File: src/rtl/riscv_id_ex_stage_pkg.sv
// Shared definitions for the RV32I decode/issue stage: ALU opcode codes,
// major-opcode and funct7 constants, and the issue entry carried by the skid buffer.
package riscv_id_ex_stage_pkg;

    localparam logic [3:0] ALU_ADD          = 4'd0;
    localparam logic [3:0] ALU_SUB          = 4'd1;
    localparam logic [3:0] ALU_AND          = 4'd2;
    localparam logic [3:0] ALU_OR           = 4'd3;
    localparam logic [3:0] ALU_XOR          = 4'd4;
    localparam logic [3:0] ALU_SHIFTL       = 4'd5;
    localparam logic [3:0] ALU_SHIFTR       = 4'd6;
    localparam logic [3:0] ALU_SHIFTR_ARITH = 4'd7;

    localparam logic [6:0] OPC_OP     = 7'b0110011;
    localparam logic [6:0] OPC_OP_IMM = 7'b0010011;
    localparam logic [6:0] OPC_LUI    = 7'b0110111;
    localparam logic [6:0] OPC_AUIPC  = 7'b0010111;

    localparam logic [6:0] F7_BASE = 7'b0000000;
    localparam logic [6:0] F7_ALT  = 7'b0100000;

    typedef struct packed {
        logic [3:0]  op;
        logic [31:0] a;
        logic [31:0] b;
        logic [4:0]  rd;
        logic        rd_we;
        logic        illegal;
    } issue_t;

    localparam issue_t ISSUE_RESET = '{op: ALU_ADD, a: 32'd0, b: 32'd0, rd: 5'd0,
                                       rd_we: 1'b0, illegal: 1'b0};

endpackage

File: src/rtl/riscv_alu_decode.sv
// Combinational RV32I decoder for OP, OP-IMM, LUI and AUIPC into ALU opcode,
// operands and writeback control; anything else is flagged illegal with zeroed operands.
module riscv_alu_decode
    import riscv_id_ex_stage_pkg::*;
(
    input  logic [31:0] instr,
    input  logic [31:0] pc,
    input  logic [31:0] rs1_data,
    input  logic [31:0] rs2_data,
    output logic [3:0]  op,
    output logic [31:0] a,
    output logic [31:0] b,
    output logic [4:0]  rd,
    output logic        rd_we,
    output logic        illegal
);

    logic [6:0]  opcode;
    logic [2:0]  f3;
    logic [6:0]  f7;
    logic [31:0] imm_i;
    logic [31:0] imm_u;
    logic [31:0] shamt;
    logic        legal;
    logic [3:0]  op_sel;
    logic [31:0] a_sel;
    logic [31:0] b_sel;
    logic        unused_rs1_idx;

    assign opcode = instr[6:0];
    assign f3     = instr[14:12];
    assign f7     = instr[31:25];
    assign imm_i  = {{20{instr[31]}}, instr[31:20]};
    assign imm_u  = {instr[31:12], 12'b0};
    assign shamt  = {27'b0, instr[24:20]};
    // Register indices were already used by the register file read upstream.
    assign unused_rs1_idx = ^instr[19:15];

    always_comb begin
        legal  = 1'b0;
        op_sel = ALU_ADD;
        a_sel  = rs1_data;
        b_sel  = rs2_data;
        unique case (opcode)
            OPC_OP: begin
                case (f3)
                    3'b000: begin
                        legal  = (f7 == F7_BASE) || (f7 == F7_ALT);
                        op_sel = (f7 == F7_ALT) ? ALU_SUB : ALU_ADD;
                    end
                    3'b100: begin legal = (f7 == F7_BASE); op_sel = ALU_XOR; end
                    3'b110: begin legal = (f7 == F7_BASE); op_sel = ALU_OR; end
                    3'b111: begin legal = (f7 == F7_BASE); op_sel = ALU_AND; end
                    3'b001: begin legal = (f7 == F7_BASE); op_sel = ALU_SHIFTL; end
                    3'b101: begin
                        legal  = (f7 == F7_BASE) || (f7 == F7_ALT);
                        op_sel = (f7 == F7_ALT) ? ALU_SHIFTR_ARITH : ALU_SHIFTR;
                    end
                    default: legal = 1'b0;
                endcase
            end
            OPC_OP_IMM: begin
                b_sel = imm_i;
                case (f3)
                    3'b000: begin legal = 1'b1; op_sel = ALU_ADD; end
                    3'b100: begin legal = 1'b1; op_sel = ALU_XOR; end
                    3'b110: begin legal = 1'b1; op_sel = ALU_OR; end
                    3'b111: begin legal = 1'b1; op_sel = ALU_AND; end
                    3'b001: begin
                        legal  = (f7 == F7_BASE);
                        op_sel = ALU_SHIFTL;
                        b_sel  = shamt;
                    end
                    3'b101: begin
                        legal  = (f7 == F7_BASE) || (f7 == F7_ALT);
                        op_sel = (f7 == F7_ALT) ? ALU_SHIFTR_ARITH : ALU_SHIFTR;
                        b_sel  = shamt;
                    end
                    default: legal = 1'b0;
                endcase
            end
            OPC_LUI: begin
                legal = 1'b1;
                a_sel = 32'd0;
                b_sel = imm_u;
            end
            OPC_AUIPC: begin
                legal = 1'b1;
                a_sel = pc;
                b_sel = imm_u;
            end
            default: legal = 1'b0;
        endcase
    end

    assign op      = legal ? op_sel : ALU_ADD;
    assign a       = legal ? a_sel : 32'd0;
    assign b       = legal ? b_sel : 32'd0;
    assign rd      = instr[11:7];
    assign rd_we   = legal && (instr[11:7] != 5'd0);
    assign illegal = ~legal;

endmodule

File: src/rtl/riscv_id_ex_stage.sv
// Decode/issue stage in front of riscv_alu: decoded entries pass through a
// 2-entry skid buffer so out_ready never reaches in_ready combinationally.
module riscv_id_ex_stage
    import riscv_id_ex_stage_pkg::*;
#(
    parameter int XLEN = 32
)
(
    input  logic            clk,
    input  logic            rst_n,
    input  logic            flush,
    input  logic            in_valid,
    output logic            in_ready,
    input  logic [XLEN-1:0] in_instr,
    input  logic [XLEN-1:0] in_pc,
    input  logic [XLEN-1:0] in_rs1_data,
    input  logic [XLEN-1:0] in_rs2_data,
    output logic            out_valid,
    input  logic            out_ready,
    output logic [3:0]      out_alu_op,
    output logic [XLEN-1:0] out_a,
    output logic [XLEN-1:0] out_b,
    output logic [4:0]      out_rd,
    output logic            out_rd_we,
    output logic            out_illegal
);

    issue_t dec;
    issue_t main_d, main_q;
    issue_t skid_d, skid_q;
    logic   main_valid_d, main_valid_q;
    logic   skid_valid_d, skid_valid_q;
    logic   in_ready_d, in_ready_q;
    logic   accept;

    riscv_alu_decode u_decode (
        .instr    (in_instr),
        .pc       (in_pc),
        .rs1_data (in_rs1_data),
        .rs2_data (in_rs2_data),
        .op       (dec.op),
        .a        (dec.a),
        .b        (dec.b),
        .rd       (dec.rd),
        .rd_we    (dec.rd_we),
        .illegal  (dec.illegal)
    );

    assign accept = in_valid && in_ready_q && !flush;

    always_comb begin
        main_d       = main_q;
        skid_d       = skid_q;
        main_valid_d = main_valid_q;
        skid_valid_d = skid_valid_q;
        if (flush) begin
            main_valid_d = 1'b0;
            skid_valid_d = 1'b0;
        end else if (!main_valid_q || out_ready) begin
            // Main is free this edge: the older skid entry has priority over a new one.
            if (skid_valid_q) begin
                main_d       = skid_q;
                main_valid_d = 1'b1;
                skid_valid_d = 1'b0;
            end else begin
                main_valid_d = accept;
                if (accept) begin
                    main_d = dec;
                end
            end
        end else if (accept) begin
            skid_d       = dec;
            skid_valid_d = 1'b1;
        end
        in_ready_d = !skid_valid_d;
    end

    always_ff @(posedge clk or negedge rst_n) begin
        if (!rst_n) begin
            main_q       <= ISSUE_RESET;
            skid_q       <= ISSUE_RESET;
            main_valid_q <= 1'b0;
            skid_valid_q <= 1'b0;
            in_ready_q   <= 1'b1;
        end else begin
            main_q       <= main_d;
            skid_q       <= skid_d;
            main_valid_q <= main_valid_d;
            skid_valid_q <= skid_valid_d;
            in_ready_q   <= in_ready_d;
        end
    end

    assign in_ready    = in_ready_q;
    assign out_valid   = main_valid_q;
    assign out_alu_op  = main_q.op;
    assign out_a       = main_q.a;
    assign out_b       = main_q.b;
    assign out_rd      = main_q.rd;
    assign out_rd_we   = main_q.rd_we;
    assign out_illegal = main_q.illegal;

endmodule
File: config.mk
export PLATFORM = ihp-sg13g2
export DESIGN_NAME = riscv_id_ex_stage
export DESIGN_NICKNAME = d
export VERILOG_FILES = /design/src/rtl/riscv_id_ex_stage_pkg.sv /design/src/rtl/riscv_alu_decode.sv /design/src/rtl/riscv_id_ex_stage.sv
export SDC_FILE = /design/constraint.sdc
export NUM_CORES = 1
export LEC_CHECK = 0
export BUFFER_PORTS_ARGS = -buffer_cell sg13g2_buf_2
export CORE_MARGIN = 20
export CORE_UTILIZATION = 42
export CTS_CLUSTER_SIZE = 8
export DETAILED_ROUTE_END_ITERATION = 8
export PLACE_DENSITY = 0.76
export SLEW_MARGIN = 20
export SYNTH_ARGS = -nofsm -noshare
export SYNTH_HDL_FRONTEND = slang
export SYNTH_SLANG_ARGS = --single-unit
File: constraint.sdc
create_clock -name clk -period 3.7 [get_ports clk]
set_input_delay 0.74 -clock clk [delete_from_list [all_inputs] [get_ports clk]]
set_output_delay 0.74 -clock clk [all_outputs]
set_load 0.005 [all_outputs]
Word-level counts from Yosys, hierarchy flattened
Cells that the tools add are included.
{"block": "totals", "out_inout_bits": 77, "register_bits": 153}
{"block": "classes", "eq_ne": 10, "n_mux": 22, "bitwise": 3, "n_reduce_logical": 20}
{"cell": "$mux W75", "n": 2}
{"cell": "$pmux W32 S2", "n": 2}
{"cell": "$mux W32", "n": 3}
{"cell": "$pmux W4 S6", "n": 1}
{"cell": "$eq A7 B6 Y1 const B", "n": 3}
{"cell": "$pmux W4 S5", "n": 1}
{"cell": "$eq A7 B5 Y1 const B", "n": 2}
{"cell": "$eq A3 B3 Y1 const B", "n": 4}
{"cell": "$mux W1", "n": 8}
{"cell": "$pmux W4 S2", "n": 1}
{"cell": "$reduce_or A4 Y1", "n": 2}
{"cell": "$logic_not A7 Y1", "n": 1}
{"cell": "$pmux W1 S3", "n": 2}
{"cell": "$reduce_and A3 Y1", "n": 2}
{"cell": "$reduce_or A2 Y1", "n": 3}
{"cell": "$reduce_bool A5 Y1", "n": 1}
{"cell": "$mux W4", "n": 1}
{"cell": "$reduce_bool A2 Y1", "n": 2}
{"cell": "$eq A3 B1 Y1 const B", "n": 1}
{"cell": "$logic_and A1 B1 Y1", "n": 3}
{"cell": "$logic_not A1 Y1", "n": 3}
{"cell": "$logic_not A3 Y1", "n": 1}
{"cell": "$not A1 Y1", "n": 3}
{"cell": "$logic_or A1 B1 Y1", "n": 2}
{"cell": "$pmux W1 S2", "n": 1}

Logic depth before layout (Yosys ltp)
Gate-level depths: netlist (run 1).
{"block": "logic_depth", "ltp_word": 7, "depth_mapped": 9, "ltp_nobuf": 6}

By module
From an unflattened synthesis (run 1), not the netlist that was laid out.
{"block": "hier_totals", "cells_unflattened": 639, "area_unflattened_um2": 14173.0}
{"module": "riscv_id_ex_stage", "cells_per_inst": 414, "area_each_um2": 12249.0, "n_inst": 1, "seq_area_each_um2": 7495.3}
{"module": "riscv_alu_decode", "cells_per_inst": 225, "area_each_um2": 1923.9, "n_inst": 1, "seq_area_each_um2": 0.0}

Least setup slack after synthesis (run 1)
Ideal clock, no wire load.
{"block": "synth_timing", "kind": "input to register", "start": "input in_instr[3]", "end": "register main_q, in the netlist out_b[16]", "setup_ns": 0.125, "n_path_buf": 3, "required_ns": 3.575, "slack_ns": 1.965, "path_stages": 9, "arrival_ns": 1.610, "path_cell_list": "nand3b_1 > buf_4 > nor3_2 > nand4_1 > buf_4 > buf_16 > nand2_2 > a221oi_1 > a21oi_1"}
{"block": "synth_between", "elab_chain_len": 6}
{"item": "start, declared", "line": "riscv_id_ex_stage.sv:14", "text": "input logic [XLEN-1:0] in_instr,"}
{"item": "$eq A7 B6 Y1 / $eq A7 B5 Y1 (equally long branches)", "line": "riscv_alu_decode.sv:44", "text": "unique case (opcode)"}
{"item": "$reduce_or A2 Y1 (no line)"}
{"item": "$pmux W1 S3 / $pmux W32 S2 (equally long branches)", "line": "riscv_alu_decode.sv:44"}
{"item": "$mux W32 (*)", "line": "riscv_alu_decode.sv:98", "text": "assign b = legal ? b_sel : 32'd0;"}
{"item": "$mux W75 (*)", "line": "riscv_id_ex_stage.sv:67", "text": "if (accept) begin"}
{"item": "$mux W75 (*)", "line": "riscv_id_ex_stage.sv:61", "text": "if (skid_valid_q) begin"}
{"item": "end signal, assigned", "line": "riscv_id_ex_stage.sv:86", "text": "main_q <= main_d;"}
{"item": "end, declared", "line": "riscv_id_ex_stage.sv:29", "text": "issue_t main_d, main_q;"}
Mark *: on every way between the ends. The rest lies on a longest branch, timed or not. The select of a mux whose other input is x is not followed.
A chain may end at the register's enable or synchronous reset.

Final worst setup path (run 1)
{"block": "layout_timing", "start": "input in_instr[14]", "end": "register main_q, in the netlist out_a[20]"}
{"block": "layout_between", "elab_chain_len": 7}
{"item": "$eq A3 B3 Y1, or another cell as far along", "line": "riscv_alu_decode.sv:46, riscv_alu_decode.sv:64"}
{"item": "$reduce_or A4 Y1 (no line) / $reduce_or A2 Y1 (equally long branches)"}
{"item": "$pmux W1 S3 / $pmux W1 S2 (equally long branches)", "line": "riscv_alu_decode.sv:64, riscv_alu_decode.sv:46"}
{"item": "$pmux W1 S3 (*)", "line": "riscv_alu_decode.sv:44"}
{"item": "$mux W32 (*)", "line": "riscv_alu_decode.sv:97", "text": "assign a = legal ? a_sel : 32'd0;"}
{"item": "$mux W75 (*)", "line": "riscv_id_ex_stage.sv:67"}
{"item": "$mux W75 (*)", "line": "riscv_id_ex_stage.sv:61"}
Marked as above.

==> results.ini, run 1 <==
[run_status]
status=finished, violations left
violations=max-fanout violations

[clock_tree]
post-cts-setup-buffers=0
numCtsBuffers=49
path_clk_slew_ps=20
clk_latency_ps=370
clockBufferDepth=3
cts_tree=done
htree_levels=5
cts.repair.resized=0
ctsHoldBuffers=0
clkSinkCount=151
cts_root_buf=buf_8

[sta]
maxSlewHeadroom_pct=84.0
clock_skew_ps=5.05
setup_violations=0
final_max_slew_viol_count=0
drv_fanout=1
hold_violations=0
fmax_ghz=0.470
finalCritPeriodShare_pct=57.5
min_period_ps=2130
rsz0062_at_grt=no
tns_ps=0
fin_ws_ps=1570
worst_slew_pin_slew_ps=401

[place]
hpwl_mm=26.2
place.gp.congestion=0.562
place_ws_ps=1220
io_buffer_count=208

[routing]
drt-metal2-wl_mm=18.0
via_count=7198
route.detailed.drc=0
antenna_left=0
wl_per_cell_um=28.3
drt_first_pass_iters=5
metal3_wirelength_mm=14.1
wl_mm=33.2
wl_metal4_mm=1.20
routed_via_density=6.13
dr.first_iter.drc_count=463

[synthesis]
ys.warnings.count=1
ys_types=36
netlist_instances=858
avgSynthCellArea_sq_um=16.6
syn-num-nets=991
synth-main-ff-cell=dfrbpq_1
ys_ff_latch=151
yosysSeqAreaShare_pct=52.0
synthesis.area_sq_um=14200

[die]
core_sq_um=32700
pin_count=210
initial_core_util_pct=43.6
die_h_um=224
tap_cells=0
die_w_um=224
fp-row-count=47
dieArea_sq_um=50200

[grt]
track_usage_pct=8.70
gr-total-overflow=0
antenna_found_initial=0
grt_pass1_wl_mm=51.2
grt_max_degree=17
grt_pass1_vias=7404

[critical_path]
critPathKind=input port to register
rr_worst_depth=8
timing.rr.end=skid_q[61]
timing.rr.start=out_valid
startpoint=in_instr[14]
r2r_setup_slack_ps=1980
endpoint=out_a[20]
worstPathRequired_ps=3940
end_kind=register
arrival_ps=2360
worstPathMaxFanout=8
cp-start-kind=input port

[run]
maxCapViolations=0

[power_and_ir_drop]
clockPowerShare_pct=39.3
power.ir.vdd_worst_v=0.00821
p_sw_mw=0.843
power.density_nw_per_um2=269
pwr-share-comb_pct=8.4
p_int_mw=3.90
p_seq_share_pct=52.3
leakage_nw=1050
switching_share_pct=17.8

[cells_and_area]
area_growth_pct=23.9
diodes=0
nets=1300
drive_gt1_share_pct=23.7
layout_commonest_cell=buf_2
layout_common_cells=208 x buf_2, 151 x dfrbpq_1, 125 x buf_1, 111 x nand2_1, 96 x inv_1

[worst_hold_path]
min_from=out_rd[2]
min_path_type=register to register

-- routing by layer --
metal / GRT usage (%) / vias to the layer above / share of wire, %
Metal1: - / 3699 / -
Metal2: 22.5 / 3302 / 54
Metal3: 13.1 / 197 / 42
Metal4: 0.287 / 0 / 3.6
Metal5: 0 / - / 0
-- cell families (layout without fill, tap and decap cells) --
kind of cell	after synthesis	in the layout	share of synthesized area (%)
AOI/OAI and AO/OA	285	285	22.0
and+or+nand+nor	250	250	15.0
buffers and inverters	165	481	10.2
DFF	151	151	52.0
muxes	6	6	0.765
other	1	1	0.0510
-- worst max-delay path: stages --
cell and delay (ps):
buf_2 80, buf_1 150, nor2b_1 140, o21ai_1 70, a21o_1 150, a21oi_1 240
buf_1 230, buf_1 160, buf_1 190, a221oi_1 130, a21oi_1 90
-- power groups by stage --
stage	combinational, mW	sequential [mW]	clock, mW
after CTS	0.408	2.48	1.88
final	0.400	2.48	1.86
after global placement	0.401	2.49	0
after global routing	0.453	2.49	1.95
after floorplan	0.172	2.49	0
after detailed placement	0.406	2.49	0
-- cell usage after synthesis (all sizes together), types with 4 or more instances --
| master | count | area share (%) |
|---|---|---|
| nand2b | 4 | 0.29 |
| a221oi | 54 | 5.5 |
| dfrbpq | 151 | 52 |
| and2 | 59 | 3.8 |
| a21o | 55 | 4.9 |
| nand3 | 39 | 2.5 |
| buf | 75 | 6.7 |
| o21ai | 67 | 4.3 |
| nor3 | 5 | 0.42 |
| inv | 90 | 3.5 |
| nor2 | 7 | 0.38 |
| a21oi | 80 | 5.1 |
| a22oi | 29 | 2.2 |
| nand2 | 121 | 6.4 |
| mux2 | 6 | 0.76 |
-- how the worst min path moves through the flow --
stage	endpoint	slack, ps	cells after the start
global placement	out_rd[1]	270	2
global route	out_rd[0]	300	2
finish	out_rd[2]	280	2
detailed placement	out_rd[2]	270	2
floorplan	skid_q[71]	260	2
CTS	out_rd[2]	280	2
-- cell type report --
type,count,area [sq um]
fillers,1862,15000
flip-flops and latches,151,7400
multi-input cells,541,5380
repair buffers,333,2790
clock buffers,49,1500
inverters,90,499
clock inverters,9,49.0
tie cells,1,7.26
-- metrics by stage --
step                      hold WS (ps)  area, sq um  power (mW)  utilization (%)  instances
after floorplan                    263        14200        2.66                -        858
after global placement             270        16100        2.89             49.2       1116
after detailed placement           275        16100        2.90             49.2       1116
after CTS                          281        17600        4.76             54.0       1174
after global routing               295        17600        4.90             54.0       1174
final                              277        17600        4.74             54.0       1174
-- sequential cells by signal (all words and copies together) (netlist names) --
| signal | count |
|---|---|
| skid_q | 74 |
| out_valid | 1 |
| out_illegal | 1 |
| out_b | 32 |
| out_a | 32 |
| in_ready | 1 |
| out_alu_op | 3 |
| skid_valid_q | 1 |
| out_rd_we | 1 |
| out_rd | 5 |
Note: power is estimated with default switching activity, not from simulation.
==> run 2, diff against run 1 <==
==> constraint.sdc (replaced) <==
create_clock -name clk -period 2.15 [get_ports clk]
set_input_delay 0.43 -clock clk [delete_from_list [all_inputs] [get_ports clk]]
set_output_delay 0.43 -clock clk [all_outputs]
set_load 0.005 [all_outputs]
==> results.ini, run 2 (synthesized netlist as in run 1, its figures left out) <==
[cells_and_area]
seq_area_sq_um=7400
multiInputGateArea_sq_um=5380
diodes=0
drive_gt1_share_pct=24.4
nets=1314
largest_reg_flops=74
layout_common_cells=217 x buf_2, 151 x dfrbpq_1, 127 x buf_1, 111 x nand2_1, 96 x inv_1
regMostFlops=skid_q
layout_commonest_cell=buf_2
nFillCells=1810
area_growth_pct=25.0

[worst_hold_path]
min_path_type=input port to register

[sta]
final_max_slew_viol_count=0
fmax_ghz=0.664
maxSlewHeadroom_pct=86.2
rsz0062_at_grt=no
tns_ps=0
fin_ws_ps=645
drv_fanout=1
min_period_ps=1510
finalCritPeriodShare_pct=70.0
hold_violations=0
setup_violations=0
clock_skew_ps=5.36
worst_slew_pin_slew_ps=345

[die]
initial_core_util_pct=43.6
dieArea_sq_um=50200
fp-row-count=47
core_sq_um=32700
pin_count=210
tap_cells=0
die_w_um=224
die_h_um=224

[critical_path]
critPathKind=input port to register
cp-start-kind=input port
slowest_delay_ps=340
worstPathMaxFanout=7
end_kind=register
path_cells=buf_2 > nand3b_1 > nor3_2 > nand4_1 > buf_2 > nand2_2 > a221oi_1 > a21oi_1
crit_top_cell=buf_2
worstPathRequired_ps=2380
slowest_stage=nand4_1
arrival_ps=1740

[clock_tree]
post-cts-setup-buffers=0
path_clk_slew_ps=30
cts.repair.resized=0
htree_levels=5
clockBufferDepth=3
clkSinkCount=151
ctsHoldBuffers=0
cts_root_buf=buf_8
clk_latency_ps=370
cts_tree=done
numCtsBuffers=49

[routing]
routed_via_density=6.14
via_count=7291
drt_first_pass_iters=4
wl_mm=34.2
dr.first_iter.drc_count=380
wl_per_cell_um=28.8
antenna_left=0
route.detailed.drc=0

[power_and_ir_drop]
p_int_mw=6.71
power.ir.vdd_worst_v=0.00825
clockPowerShare_pct=39.2
p_seq_share_pct=52.2
switching_share_pct=17.8
p_sw_mw=1.46
pwr-share-comb_pct=8.6
power.density_nw_per_um2=459
leakage_nw=1050

[place]
place_ws_ps=267
place.gp.congestion=0.562
io_buffer_count=208
hpwl_mm=27.0

[grt]
grt_pass1_vias=7375
grt_max_degree=17
antenna_found_initial=0
track_usage_pct=8.90
grt_pass1_wl_mm=51.9
gr-total-overflow=0

[run]
maxCapViolations=0

[run_status]
violations=max-fanout violations
status=finished, violations left

-- run 2: path summary, 6_finish.rpt --
check                        startpoint   endpoint  slack, ps  cells after the start
max                         in_instr[3]  out_b[25]        640                      8
max reg2reg                skid_valid_q  out_a[10]        670                      9
min in group asynchronous         rst_n  out_a[14]        350                      1
min                               flush  out_valid        200                      2
max in group asynchronous         rst_n   out_b[6]       1170                      4
min reg2reg                   out_rd[3]  out_rd[3]        280                      2
-- run 2: layer usage --
metal	up-vias	wire length [um]	track usage (%)
Metal5	-	0	0
Metal4	0	937	0
Metal3	186	14500	13.5
Metal2	3366	18700	23.1
Metal1	3739	-	-
-- run 2: through the flow --
stage / total power, mW / instances / hold slack, ps / utilization, % / area [sq um]
finish: 8.17 / 1188 / 202 / 54.5 / 17800
global route: 8.45 / 1188 / 173 / 54.5 / 17800
CTS: 8.22 / 1188 / 171 / 54.5 / 17800
detailed placement: 5.00 / 1130 / 275 / 49.7 / 16200
global placement: 4.98 / 1130 / 270 / 49.7 / 16200
floorplan: 4.57 / 858 / 263 / - / 14200
-- run 2: layout make-up --
cell class | count | share of cell area [%]
Clock buffer | 49 | 8.46
Clock inverter | 9 | 0.275
Inverter | 90 | 2.80
Multi-Input combinational cell | 541 | 30.2
Sequential cell | 151 | 41.6
Tie cell | 1 | 0.0408
Timing Repair Buffer | 347 | 16.6
-- run 2: worst max-delay path, delay by kind of cell --
family          cells  cell delay (ps)
compound gates      2              210
buf+inv             2              290
simple gates        4              800
-- run 2: power groups by stage --
stage / sequential (mW) / combinational, mW / clock [mW]
finish: 4.27 / 0.701 / 3.20
CTS: 4.27 / 0.713 / 3.23
floorplan: 4.28 / 0.295 / 0
detailed placement: 4.29 / 0.708 / 0
global placement: 4.29 / 0.698 / 0
global route: 4.29 / 0.785 / 3.37
==> run 3, diff against run 2 <==
--- a/config.mk
+++ b/config.mk
@@ -5,12 +5,13 @@
 export SDC_FILE = /design/constraint.sdc
 export NUM_CORES = 1
 export LEC_CHECK = 0
+export ABC_AREA = 1
 export BUFFER_PORTS_ARGS = -buffer_cell sg13g2_buf_2
 export CORE_MARGIN = 20
 export CORE_UTILIZATION = 42
 export CTS_CLUSTER_SIZE = 8
 export DETAILED_ROUTE_END_ITERATION = 8
-export PLACE_DENSITY = 0.76
+export PLACE_DENSITY = 0.75
 export SLEW_MARGIN = 20
 export SYNTH_ARGS = -nofsm -noshare
 export SYNTH_HDL_FRONTEND = slang
==> constraint.sdc (replaced) <==
create_clock -name clk -period 1.6 [get_ports clk]
set_input_delay 0.32 -clock clk [delete_from_list [all_inputs] [get_ports clk]]
set_output_delay 0.32 -clock clk [all_outputs]
set_load 0.005 [all_outputs]
==> results.ini, run 3 <==
[power_and_ir_drop]
power.ir.vdd_worst_v=0.0156
power.density_nw_per_um2=599
leakage_nw=1110
finalPower_mw=11.3

[synthesis]
syn-num-nets=1183
ys_types=24
synth-main-ff-cell=dfrbpq_1
yosysTopAreaCellShare_pct=49.9
synthesis.area_sq_um=14800
ys_ff_latch=151
netlist_instances=1050
avgSynthCellArea_sq_um=14.1
synth_common_cells=200 x nand2_1, 169 x inv_1, 168 x a21oi_1
ys.warnings.count=1
yosysSeqAreaShare_pct=49.9
ys_top_cells_by_area=dfrbpq_1 50%, a21oi_1 10%, nand2_1 9.8%
yosys.area.top_type=dfrbpq_1
synth.most_common_cell=nand2_1

[place]
io_buffer_count=208
place_ws_ps=17.1
hpwl_mm=28.8
placed_area_sq_um=17400
place.gp.congestion=0.580
dp.cells=1342

[clock_tree]
clk_latency_ps=370
cts_root_buf=buf_8
cts.repair.resized=0
clkSinkCount=151
htree_levels=5
post-cts-setup-buffers=0
ctsHoldBuffers=0
path_clk_slew_ps=30
numCtsBuffers=49
cts_tree=done
clockBufferDepth=3

[die]
tap_cells=0
core_sq_um=34800
fp-row-count=49
die_h_um=228
initial_core_util_pct=42.7
dieArea_sq_um=52000
die_w_um=228
pin_count=210

[run]
maxCapViolations=0

[cells_and_area]
drive_gt1_share_pct=23.9
final_core_util_pct=54.5
area_growth_pct=27.7
largest_reg_flops=74
nets=1526
layout_commonest_cell=buf_2
regMostFlops=skid_q
layout_common_cells=233 x buf_2, 200 x nand2_1, 178 x inv_1, 168 x a21oi_1, 151 x dfrbpq_1
fin_area_sq_um=18900
fin_cells=1400
diodes=0

[sta]
rsz0062_at_grt=no
hold_violations=0
maxSlewHeadroom_pct=89.5
min_period_ps=1300
tns_ps=0
fin_ws_ps=299
fmax_ghz=0.769
clock_skew_ps=9.76
worst_slew_pin_slew_ps=264
drv_fanout=1
hold_ws_ps=169
finalCritPeriodShare_pct=81.3
setup_violations=0
final_max_slew_viol_count=0

[grt]
gr-total-overflow=0
grt_max_degree=17
antenna_found_initial=0
grt_pass1_vias=8215
track_usage_pct=9.16
grt_pass1_wl_mm=55.2

[critical_path]
worstPathRequired_ps=1830
worstPathMaxFanout=7
end_kind=register
slowest_delay_ps=300
cp-start-kind=register
critPathKind=register to register
slowest_stage=nand2b_1
arrival_ps=1530
crit_top_cell=buf_1
path_cells=nand3b_1 > nand2b_1 > buf_1 > buf_1 > o21ai_1

[worst_hold_path]
min_path_type=input port to register

[routing]
dr.first_iter.drc_count=406
route.detailed.drc=0
drt_first_pass_iters=4
routed_via_density=5.73
wl_mm=36.1
via_count=8020
antenna_left=0
wl_per_cell_um=25.8

[run_status]
violations=max-fanout violations
status=finished, violations left

run 3: cell types whose count changed in the layout (fill, tap and decap cells not counted), moves of 11 or more:
cell,before,now
a21oi_1,79,168
nand2_1,111,200
inv_1,96,178
and2_1,59,1
nand3_1,39,94
a21o_1,55,1
a221oi_1,54,0
buf_2,217,233
nor2_1,6,22
buf_8,35,48
nand2_2,10,22
o21ai_1,67,78
run 3: area by class of cell:
class | instances | area [sq um]
Fill cell | 1981 | 15800
Sequential cell | 151 | 7400
Multi-Input combinational cell | 647 | 5650
Timing Repair Buffer | 371 | 3400
Clock buffer | 49 | 1500
Inverter | 172 | 942
Clock inverter | 9 | 49.0
Tie cell | 1 | 7.26
run 3: critical path, delay by kind of cell, from the launching register on:
kind | cells | cell delay, ps
and+or+nand+nor | 2 | 470
buffers and inverters | 2 | 370
AOI/OAI and AO/OA | 1 | 140
DFF | 1 | 180
run 3: worst paths after layout:
check                              to         from  cells after the start  slack (ps)
max reg2reg                skid_q[35]    out_valid                      5         300
max                        skid_q[35]    out_valid                      5         300
max in group asynchronous   out_a[14]        rst_n                      3         860
min                         skid_q[4]  in_instr[9]                      3         170
min reg2reg                skid_q[58]   skid_q[58]                      2         290
min in group asynchronous  skid_q[33]        rst_n                      2         290
run 3: power breakdown:
| group | internal (mW) | total (mW) | switching, mW |
|---|---|---|---|
| Combinational | 0.483 | 1.02 | 0.540 |
| Clock | 2.98 | 4.30 | 1.32 |
| Sequential | 5.82 | 6.02 | 0.196 |
| Total | 9.29 | 11.3 | 2.06 |
run 3: logic make-up after synthesis:
group,Yosys count,synth area share [%]
and+or+nand+nor,356,19.5
AOI/OAI and AO/OA,286,18.0
buffers and inverters,251,12.0
DFF,151,49.9
muxes,5,0.612
other,1,0.0489
run 3: per-layer routing:
metal | wire [um] | vias to the layer above | track usage, %
Metal3 | 16800 | 135 | 15.3
Metal4 | 757 | 0 | 0
Metal1 | - | 4204 | -
Metal2 | 18500 | 3681 | 22.0
Metal5 | 0 | - | 0
